==> config.mk <==
export PLATFORM = ihp-sg13g2
export DESIGN_NAME = fetch_unit
export DESIGN_NICKNAME = d
export VERILOG_FILES = /design/src/rtl/fetch_unit.sv
export SDC_FILE = /design/constraint.sdc
export NUM_CORES = 1
export LEC_CHECK = 0
export ABC_AREA = 1
export BUFFER_PORTS_ARGS = -buffer_cell sg13g2_buf_2
export CELL_PAD_IN_SITES_DETAIL_PLACEMENT = 2
export CELL_PAD_IN_SITES_GLOBAL_PLACEMENT = 2
export CORE_UTILIZATION = 25
export CTS_BUF_LIST = sg13g2_buf_2 sg13g2_buf_4 sg13g2_buf_8
export CTS_CLUSTER_SIZE = 7
export DETAILED_ROUTE_END_ITERATION = 10
export GPL_ROUTABILITY_DRIVEN = 0
export MAX_ROUTING_LAYER = Metal4
export PLACE_DENSITY = 0.71
export SYNTH_ARGS = -nofsm -noshare
export SYNTH_HDL_FRONTEND = slang
export SYNTH_SLANG_ARGS = --single-unit
==> constraint.sdc <==
create_clock -name clk -period 3.8 [get_ports clk]
set_input_delay 0.76 -clock clk [delete_from_list [all_inputs] [get_ports clk]]
set_output_delay 0.76 -clock clk [all_outputs]
set_load 0.1 [all_outputs]
==> src/rtl/fetch_unit.sv <==
// Instruction-fetch stage: owns the PC, drives the combinational instruction
// memory and registers the returned word into the IF/ID entry.
module fetch_unit #(
   parameter logic [31:0] RESET_PC = 32'h0000_0000,
   parameter int unsigned DEPTH    = 256,
   parameter logic [31:0] NOP      = 32'h0000_0013
) (
   input  logic        clk,
   input  logic        rst,
   input  logic        redirect_valid,
   input  logic [31:0] redirect_pc,
   input  logic        if_ready,
   output logic [31:0] imem_addr,
   input  logic [31:0] imem_instr,
   output logic        if_valid,
   output logic [31:0] if_pc,
   output logic [31:0] if_pc_plus4,
   output logic [31:0] if_instr,
   output logic        fault,
   output logic [31:0] fetch_count
);

   localparam logic [1:0] S_BOOT = 2'd0;
   localparam logic [1:0] S_RUN  = 2'd1;
   localparam logic [1:0] S_HALT = 2'd2;

   // One extra bit so DEPTH*4 cannot wrap for large memories.
   localparam logic [32:0] PC_LIMIT = 33'(DEPTH) * 33'd4;

   logic [1:0]  state;
   logic [31:0] pc;
   logic        pc_bad;
   logic        slot_free;

   assign imem_addr = pc;
   assign pc_bad    = (pc[1:0] != 2'b00) || ({1'b0, pc} >= PC_LIMIT);
   assign slot_free = !if_valid || if_ready;

   always_ff @(posedge clk or posedge rst) begin
      if (rst) begin
         state       <= S_BOOT;
         pc          <= RESET_PC;
         if_valid    <= 1'b0;
         if_pc       <= '0;
         if_pc_plus4 <= '0;
         if_instr    <= NOP;
         fault       <= 1'b0;
         fetch_count <= '0;
      end else begin
         case (state)
            S_BOOT: state <= S_RUN;
            S_RUN: begin
               // Redirect wins over both the fault check and a capture.
               if (redirect_valid) begin
                  pc       <= redirect_pc;
                  if_valid <= 1'b0;
                  if_instr <= NOP;
               end else if (pc_bad) begin
                  state    <= S_HALT;
                  fault    <= 1'b1;
                  if_valid <= 1'b0;
                  if_instr <= NOP;
               end else if (slot_free) begin
                  if_instr    <= imem_instr;
                  if_pc       <= pc;
                  if_pc_plus4 <= pc + 32'd4;
                  if_valid    <= 1'b1;
                  pc          <= pc + 32'd4;
                  fetch_count <= fetch_count + 32'd1;
               end
            end
            S_HALT: state <= S_HALT;
            default: begin
               state    <= S_HALT;
               fault    <= 1'b1;
               if_valid <= 1'b0;
               if_instr <= NOP;
            end
         endcase
      end
   end

endmodule

==> impl_metrics.ini, run 1 <==
[detailed_routing]
first_pass_iters = 4
viasPerCell = 5.73
dr_wl_metal3_um = 16700
drc = 0
drt-metal2-wl_um = 18200
avgRoutedWirePerCell_um = 34.4
ant_nets = 0
drt_wl_total_um = 35000
drt_iter0_drc = 216
wl_metal4_um = 72
vias = 5831

[critical_path]
critical_path_class = flop to flop
cp-start-kind = flop
regToRegSetupSlack_ns = 1.38
end_kind = flop
critPathArrivalTime_ns = 2.61
cp_max_fo = 6
required_ns = 3.99

[cts]
tritoncts = built
ctsResizeCount = 0
cts_inserted_buffers = 49
hold_buffers = 0
postCtsSetupBuffers = 0
cts.path.max_buffers = 3
cts.sinks = 162
clkTransAtPathRegs_ns = 0.03
clk_latency_ns = 0.30
root_buffer = buf_8
htree_num_levels = 5

[floorplan]
die-width_um = 261
coreArea_um2 = 50200
io_pins = 230
die_y_um = 261
tapcell.inserted = 0
rows = 59
dieArea_um2 = 67900
initial_core_util_pct = 25.4

[timing]
maxSlewViolCount = 0
worst_pin_slew_ns = 0.336
drv_fanout = 1
tns_ns = 0
maxSlewHeadroom_pct = 86.6
setup_violations = 0
hold_viol = 0
max_freq_ghz = 0.413
min_period_ns = 2.42
clock_skew_ns = 0.00772
post-route-period-util_pct = 63.7
rsz0062_at_grt = false

[synth]
syn_area_um2 = 12700
ys_ff_latch = 162
synthCells = 705
synth_nets = 773
synth.distinct_cells = 28
ys_seq_area_share_pct = 62.3
ys_warn_count = 1
syn_area_per_cell_um2 = 18.1

[grt]
antenna_found_initial = 0
grtUsageTotal_pct = 9.32
grt_pass1_vias = 6689
grt.overflow.total = 0
grt_max_degree = 17
grt_pass1_wl_um = 52000

[finish]
nFillCells = 3499
regArea_um2 = 7940
antenna_cells = 0
post-route-util_pct = 32.2
final_nets = 1085
drive_above_1_share_pct = 29.4
area_growth_pct = 27.2
multiInputGateArea_um2 = 3980

[power_and_ir_drop]
power.leakage_nw = 2180
power_density_nw_per_um2 = 286
vdd_drop_max_v = 0.00361

[placed_design]
portBuffers = 229
dpl.hpwl_um = 27600

[run_status]
outcome = complete, but fails checks
violations = max-fanout violations

[flow_run]
cap_violations = 0

[hold_path]
hp-class = flop to flop
-- kinds of logic after synthesis --
kind of cell	Yosys count	synth area share [%]
and+or+nand+nor	235	16.3
buffers and inverters	135	6.40
DFF	162	62.3
xor gates and xnor gates	42	4.79
AOI/OAI and AO/OA	123	9.05
muxes	8	1.14
-- report_power, final --
group / switching [mW] / internal (mW)
Combinational: 0.512 / 0.137
Clock: 0.542 / 0.945
Sequential: 0.0946 / 2.40
-- path summary, 6_finish.rpt --
kind | start | end | cells after the start
hold reg to reg | state[1]$_DFFE_PP0P_ | state[0]$_DFFE_PP0P_ | 1
max in group asynchronous | rst | if_instr[15]$_DFFE_PP0P_ | 6
setup reg to reg | imem_addr[2]$_DFFE_PP0P_ | imem_addr[29]$_DFFE_PP0P_ | 17
min in group asynchronous | rst | fetch_count[0]$_DFFE_PP0P_ | 2
setup / recovery | imem_addr[2]$_DFFE_PP0P_ | imem_addr[29]$_DFFE_PP0P_ | 17
hold / removal | state[1]$_DFFE_PP0P_ | state[0]$_DFFE_PP0P_ | 1
-- metrics by stage --
stage | area (um^2) | hold WS (ns) | worst slack, ns | power, mW | instances
2_1_floorplan | 12700 | 0.237 | 0.0758 | 2.98 | 705
3_3_place_gp | 15000 | 0.253 | 1.39 | 3.16 | 966
3_5_place_dp | 15000 | 0.253 | 1.38 | 3.17 | 966
4_1_cts | 16200 | 0.261 | 1.38 | 4.67 | 1017
5_1_grt | 16200 | 0.275 | 1.12 | 4.79 | 1017
6_report | 16200 | 0.259 | 1.38 | 4.63 | 1017
-- area by class of cell --
class,count,share of cell area [%]
Multi-Input combinational cell,408,24.6
Inverter,105,3.56
Sequential cell,162,49.0
Clock buffer,49,7.14
Timing Repair Buffer,291,15.6
Clock inverter,2,0.0672
-- metal layers --
metal | up-vias | track usage (%) | part of all wire, %
Metal1 | 3015 | - | -
Metal2 | 2794 | 16.0 | 52
Metal3 | 22 | 11.4 | 48
Metal4 | 0 | 0 | 0.21
Metal5 | - | - | 0
-- cells in the mapped netlist --
master,number,area [um^2]
nor4_2,1,21.8
a21oi_1,43,390
xnor2_1,38,552
nor2_1,33,240
nand2_2,4,43.5
xor2_1,4,58.1
nor2b_1,53,481
buf_8,1,23.6
nand4_1,15,163
nand2_1,72,523
nor3_2,6,98.0
dfrbpq_1,162,7940
nand3_1,14,127
nand3b_1,1,12.7
nor2_2,5,54.4
a22oi_1,2,21.7
o21ai_1,69,626
mux2_1,8,145
buf_1,27,196
nand2b_1,7,63.5
inv_2,3,21.8
nor3_1,8,72.6
nand2b_2,1,14.5
inv_1,102,555
nor4_1,12,131
and2_1,3,27.2
a21o_1,9,114
buf_2,2,18.1
-- registers in the layout, indices dropped and copies added, names as in the netlist --
signal       flops
fetch_count     32
if_valid         1
if_instr        32
state            2
fault            1
imem_addr       32
if_pc_plus4     30
if_pc           32
-- critical path: stages, from the launching register on --
cell and delay, ns:
dfrbpq_1 0.25, nand2_2 0.11, nor3_2 0.18, nand4_1 0.35, nor3_2 0.16, nand4_1 0.15
nor3_2 0.14, nand3_1 0.16, nor2_2 0.10, nand2_2 0.07, nor2_2 0.07, nand4_1 0.17
nor2_2 0.12, nand2_1 0.07, nand2_1 0.04, nand3_1 0.09, nand2b_2 0.05, nand2_2 0.04
-- layout by cell type (no fill, tap or decap), types with 33 or more instances in the layout --
| master | n |
|---|---|
| inv_1 | 104 |
| nor2_1 | 33 |
| xnor2_1 | 38 |
| o21ai_1 | 69 |
| buf_8 | 49 |
| dfrbpq_1 | 162 |
| buf_2 | 230 |
| buf_1 | 61 |
| nand2_1 | 72 |
| a21oi_1 | 43 |
| nor2b_1 | 53 |
No activity file was read; power rests on OpenSTA's default activity.
==> run 2, diff against run 1 <==
==> constraint.sdc (replaced) <==
create_clock -name clk -period 2.1 [get_ports clk]
set_input_delay 0.42 -clock clk [delete_from_list [all_inputs] [get_ports clk]]
set_output_delay 0.42 -clock clk [all_outputs]
set_load 0.1 [all_outputs]
==> run 2 against run 1 <==
The flow still finishes with violations (max-fanout violations). Sequential share of layout area decreased by 1.8 points. Highest routed layer unchanged. Clock power increased by 81%. First-iteration DRC count is 18% lower. Via count rose by 3.9%. Routed wire length is 3.2% higher. Power rose by 82%. Combinational power rose by 92%. Worst setup slack worse by 1.3 ns. Die area stayed put. Design area increased by 3.8%. Flip-flop and latch count unchanged. Register-to-register slack got worse by 1.3 ns. Critical path type unchanged. Largest power group unchanged.
==> impl_metrics.ini, run 2 (synthesis results as in run 1) <==
[placed_design]
dp_slack_ns = 0.0220
dpl.hpwl_um = 28300
portBuffers = 229
dp_cells = 996

[timing]
tns_ns = 0
timing.final.ws_setup_ns = 0.0423
post-route-period-util_pct = 98.0
maxSlewViolCount = 0
worst_pin_slew_ns = 0.265
max_freq_ghz = 0.486
rsz0062_at_grt = true
setup_violations = 0
clock_skew_ns = 0.00830
min_period_ns = 2.06
maxSlewHeadroom_pct = 89.4
holdWs_ns = 0.258
hold_viol = 0
drv_fanout = 1

[grt]
grt.overflow.total = 0
grtUsageTotal_pct = 9.45
busiest_layer = Metal2
grt_pass1_wl_um = 52700
antenna_found_initial = 0
gr-usage-metal4_pct = 0
grt_max_degree = 17
use_metal2_pct = 16.6
grt_pass1_vias = 6780
metal3_usage_pct = 11.2

[power_and_ir_drop]
clkPwrFrac_pct = 32.0
switching_share_pct = 24.8
power_mw = 8.42
switching_power_mw = 2.09
p_int_mw = 6.33
power_density_nw_per_um2 = 501
vdd_drop_max_v = 0.0147
power.leakage_nw = 2160
p_seq_share_pct = 53.1
combinationalPowerShare_pct = 14.8

[floorplan]
io_pins = 230
coreArea_um2 = 50200
die_y_um = 261
rows = 59
initial_core_util_pct = 25.4
dieArea_um2 = 67900
die-width_um = 261
tapcell.inserted = 0

[cts]
clkTransAtPathRegs_ns = 0.03
clk_latency_ns = 0.31
cts.path.max_buffers = 3
cts_inserted_buffers = 49
tritoncts = built
cts.sinks = 162
root_buffer = buf_8
htree_num_levels = 5

[critical_path]
cp-start-kind = flop
cp_max_fo = 3
required_ns = 2.28
critPathArrivalTime_ns = 2.23
critical_path_class = flop to flop
max_stage_delay_ns = 0.20
end_kind = flop
slowest_stage = dfrbpq_2
path_common_cell = buf_1
cp_top_family = buffers and inverters
crit_buf_inv = 18

[finish]
final_nets = 1150
final_cells = 1082
final_common_cell = buf_2
final_cell_mix = buf_2 (242), dfrbpq_1 (159), buf_1 (112)
drive_above_1_share_pct = 31.5
antenna_cells = 0
nFillCells = 3455
area_growth_pct = 32.0

[detailed_routing]
drt_wl_total_um = 36100
first_pass_iters = 4
drt_iter0_drc = 177
drc = 0
viasPerCell = 5.60
avgRoutedWirePerCell_um = 33.3
ant_nets = 0
vias = 6058

[hold_path]
hp-class = input port to flop

[flow_run]
cap_violations = 0

[run_status]
outcome = complete, but fails checks
violations = max-fanout violations
## run 2: changes by cell type in the layout (fill, tap and decap cells not counted), moves of 3 or more
| cell | change |
|---|---|
| dfrbpq_2 | +3 |
| nand2_2 | +11 |
| nor2_1 | -6 |
| nand2_1 | -11 |
| nor2_2 | +6 |
| buf_2 | +12 |
| inv_2 | +5 |
| dfrbpq_1 | -3 |
| inv_1 | -5 |
| buf_1 | +51 |
## run 2: metal layers
metal,wire [um],vias to the layer above
Metal2,19400,2878
Metal1,-,3151
Metal5,0,-
Metal4,217,0
Metal3,16500,29
## run 2: per-stage QoR
step,instance area [um^2],util [%]
final,16800,33.5
after global routing,16800,33.5
after CTS,16500,32.8
after detailed placement,15300,30.5
after global placement,15300,30.5
after floorplan,12800,-
## run 2: worst paths after layout
check | startpoint | to | slack [ns] | depth (start not counted)
max reg2reg | fetch_count[0]$_DFFE_PP0P_ | fetch_count[8]$_DFFE_PP0P_ | 0.04 | 25
min in group asynchronous | rst | if_pc[12]$_DFFE_PP0P_ | 0.41 | 2
max in group asynchronous | rst | imem_addr[5]$_DFFE_PP0P_ | 1.11 | 5
min reg2reg | state[1]$_DFFE_PP0P_ | state[0]$_DFFE_PP0P_ | 0.27 | 1
min | imem_instr[1] | if_instr[1]$_DFFE_PP1P_ | 0.26 | 2
max | fetch_count[0]$_DFFE_PP0P_ | fetch_count[8]$_DFFE_PP0P_ | 0.04 | 25
## run 2: power by group through the flow
stage / Combinational (mW) / Clock, mW / Sequential [mW]
after floorplan: 0.311 / 0 / 5.06
after global placement: 1.24 / 0 / 4.51
after detailed placement: 1.25 / 0 / 4.51
after CTS: 1.25 / 2.74 / 4.48
after global routing: 1.33 / 2.90 / 4.49
final: 1.25 / 2.70 / 4.48
## run 2: area by class of cell
| class | count | area (um^2) | share of cell area, % |
|---|---|---|---|
| sequential | 162 | 7940 | 47.3 |
| multi-input combinational | 408 | 4060 | 24.2 |
| timing repair buffer | 356 | 3050 | 18.1 |
| clock buffer | 49 | 1160 | 6.88 |
| inverter | 105 | 586 | 3.49 |
| clock inverter | 2 | 10.9 | 0.0648 |
## run 2: timing repair
item / in CTS / in global routing
gates resized for setup: 0 / 20
endpoints found under the setup margin: 0 / 75
hold buffers: 0 / 0
setup buffers: 0 / 35
==> run 3, diff against run 2 <==
--- a/config.mk
+++ b/config.mk
@@ -16,6 +16,7 @@
 export GPL_ROUTABILITY_DRIVEN = 0
 export MAX_ROUTING_LAYER = Metal4
 export PLACE_DENSITY = 0.71
+export SETUP_SLACK_MARGIN = 0.3
 export SYNTH_ARGS = -nofsm -noshare
 export SYNTH_HDL_FRONTEND = slang
 export SYNTH_SLANG_ARGS = --single-unit
==> run 3 against run 2 <==
The run still ends with max-fanout violations unresolved. Global-route usage rose by 0.22 points. Non-clock buffer count rose by 36. Final cell count rose by 3.6%. Routed wire length rose by 1.2%. Worst setup slack improved by 0.017 ns. Sequential share of layout area fell by 1.3 points. Combinational power barely moved. Hold slack got worse by 0.0031 ns. First-iteration DRC count rose by 6.2%. Critical endpoint is now fetch_count[11]$_DFFE_PP0P_.
==> impl_metrics.ini, run 3 (synthesis results as in run 1) <==
[detailed_routing]
ant_nets = 0
drt-metal2-wl_um = 18700
vias = 6156
drt_wl_total_um = 36500
wl_metal4_um = 168
dr_wl_metal3_um = 17700
viasPerCell = 5.49
first_pass_iters = 4
top_layer_used = Metal4
drc = 0
drt_iter0_drc = 188
avgRoutedWirePerCell_um = 32.6

[cts]
tritoncts = built
htree_num_levels = 5
hold_buffers = 0
root_buffer = buf_8
clkTransAtPathRegs_ns = 0.03
cts.path.max_buffers = 3
clk_latency_ns = 0.31
cts.sinks = 162
cts_inserted_buffers = 49

[power_and_ir_drop]
p_int_mw = 6.36
power.leakage_nw = 2130
clkPwrFrac_pct = 32.1
combinationalPowerShare_pct = 14.8
power_density_nw_per_um2 = 489
switching_share_pct = 24.7
p_seq_share_pct = 53.1
switching_power_mw = 2.09
vdd_drop_max_v = 0.0125

[timing]
drv_fanout = 1
rsz0062_at_grt = true
worst_pin_slew_ns = 0.305
setup_violations = 0
maxSlewViolCount = 0
tns_ns = 0
post-route-period-util_pct = 97.2
maxSlewHeadroom_pct = 87.8
min_period_ns = 2.04
hold_viol = 0
max_freq_ghz = 0.490
clock_skew_ns = 0.0107

[floorplan]
initial_core_util_pct = 25.4
dieArea_um2 = 67900
io_pins = 230
tapcell.inserted = 0
die_y_um = 261
rows = 59
coreArea_um2 = 50200
die-width_um = 261

[critical_path]
end_kind = flop
cp_max_fo = 3
critical_path_class = flop to flop
critPathArrivalTime_ns = 2.22
cp-start-kind = flop
required_ns = 2.28

[finish]
area_growth_pct = 36.0
stdcell_area_um2 = 17300
multiInputGateArea_um2 = 4160
antenna_cells = 0
drive_above_1_share_pct = 35.9
regArea_um2 = 7950
post-route-util_pct = 34.5
final_cell_mix = buf_2 (265), dfrbpq_1 (152), buf_1 (121)
nFillCells = 3472
final_common_cell = buf_2
final_nets = 1186

[grt]
grt_max_degree = 17
antenna_found_initial = 0
grtUsageTotal_pct = 9.67
grt_pass1_wl_um = 53600
grt_pass1_vias = 7021
grt.overflow.total = 0

[placed_design]
portBuffers = 229
dpl.hpwl_um = 28100
placed_area_um2 = 15300

[run_status]
outcome = complete, but fails checks
violations = max-fanout violations

[flow_run]
cap_violations = 0

[hold_path]
hp-class = input port to flop
run 3: power by group through the flow:
stage / clock network [mW] / registers (mW) / logic [mW]
after global routing: 2.93 / 4.51 / 1.34
after CTS: 2.78 / 4.49 / 1.25
after detailed placement: 0 / 4.52 / 1.23
after floorplan: 0 / 5.05 / 0.310
after global placement: 0 / 4.52 / 1.23
final: 2.71 / 4.49 / 1.25
run 3: repair_timing:
| action | in CTS | in global routing |
|---|---|---|
| setup buffers | 49 | 24 |
| resized for setup | 18 | 54 |
| pin swaps | 17 | 25 |
| setup endpoints to repair | 92 | 94 |
run 3: layout make-up:
class	instances	share of cell area [%]
clock buffer	52	6.83
sequential	162	45.9
multi-input combinational	408	24.0
inverter	105	3.53
timing repair buffer	392	19.6
clock inverter	2	0.0629
run 3: worst max-delay path, stage by stage, from the launching register on:
cell and delay (ns):
dfrbpq_2 0.20, inv_4 0.03, nor3_2 0.09, nand3_1 0.08, nor2_1 0.07, inv_1 0.06, nor2_2 0.07, nand2_2 0.06
nor2_2 0.08, nand2_2 0.06, nor2_2 0.07, buf_1 0.07, buf_1 0.06, buf_1 0.06, buf_1 0.06, buf_1 0.06
buf_1 0.06, buf_1 0.07, buf_1 0.06, buf_1 0.07, buf_1 0.06, buf_2 0.07, buf_2 0.07, buf_2 0.07
buf_2 0.07, a21oi_2 0.05, nor2b_1 0.06
run 3: path summary, 6_finish.rpt:
check,startpoint,to,slack (ns),depth (start not counted)
min in group asynchronous,rst,if_pc_plus4[2]$_DFFE_PP0P_,0.49,3
worst max-delay path,fetch_count[0]$_DFFE_PP0P_,fetch_count[11]$_DFFE_PP0P_,0.06,26
worst min register to register,if_pc_plus4[15]$_DFFE_PP0P_,if_pc_plus4[15]$_DFFE_PP0P_,0.27,1
max in group asynchronous,rst,imem_addr[25]$_DFFE_PP0P_,1.12,4
worst max register to register,fetch_count[0]$_DFFE_PP0P_,fetch_count[11]$_DFFE_PP0P_,0.06,26
worst min-delay path,imem_instr[1],if_instr[1]$_DFFE_PP1P_,0.25,2
run 3: through the flow:
stage          power, mW  setup slack, ns  hold WS [ns]  instances
2_1_floorplan       5.36           -0.123         0.237        705
3_3_place_gp        5.75            0.145         0.250        994
3_5_place_dp        5.76           0.0549         0.257        994
4_1_cts             8.52            0.114         0.234       1097
5_1_grt             8.78           -0.115         0.192       1121
6_report            8.46           0.0589         0.255       1121
run 3: per-layer routing:
metal	track usage (%)	vias to the layer above
Metal5	-	-
Metal1	-	3233
Metal3	12.2	35
Metal4	0	0
Metal2	16.1	2888
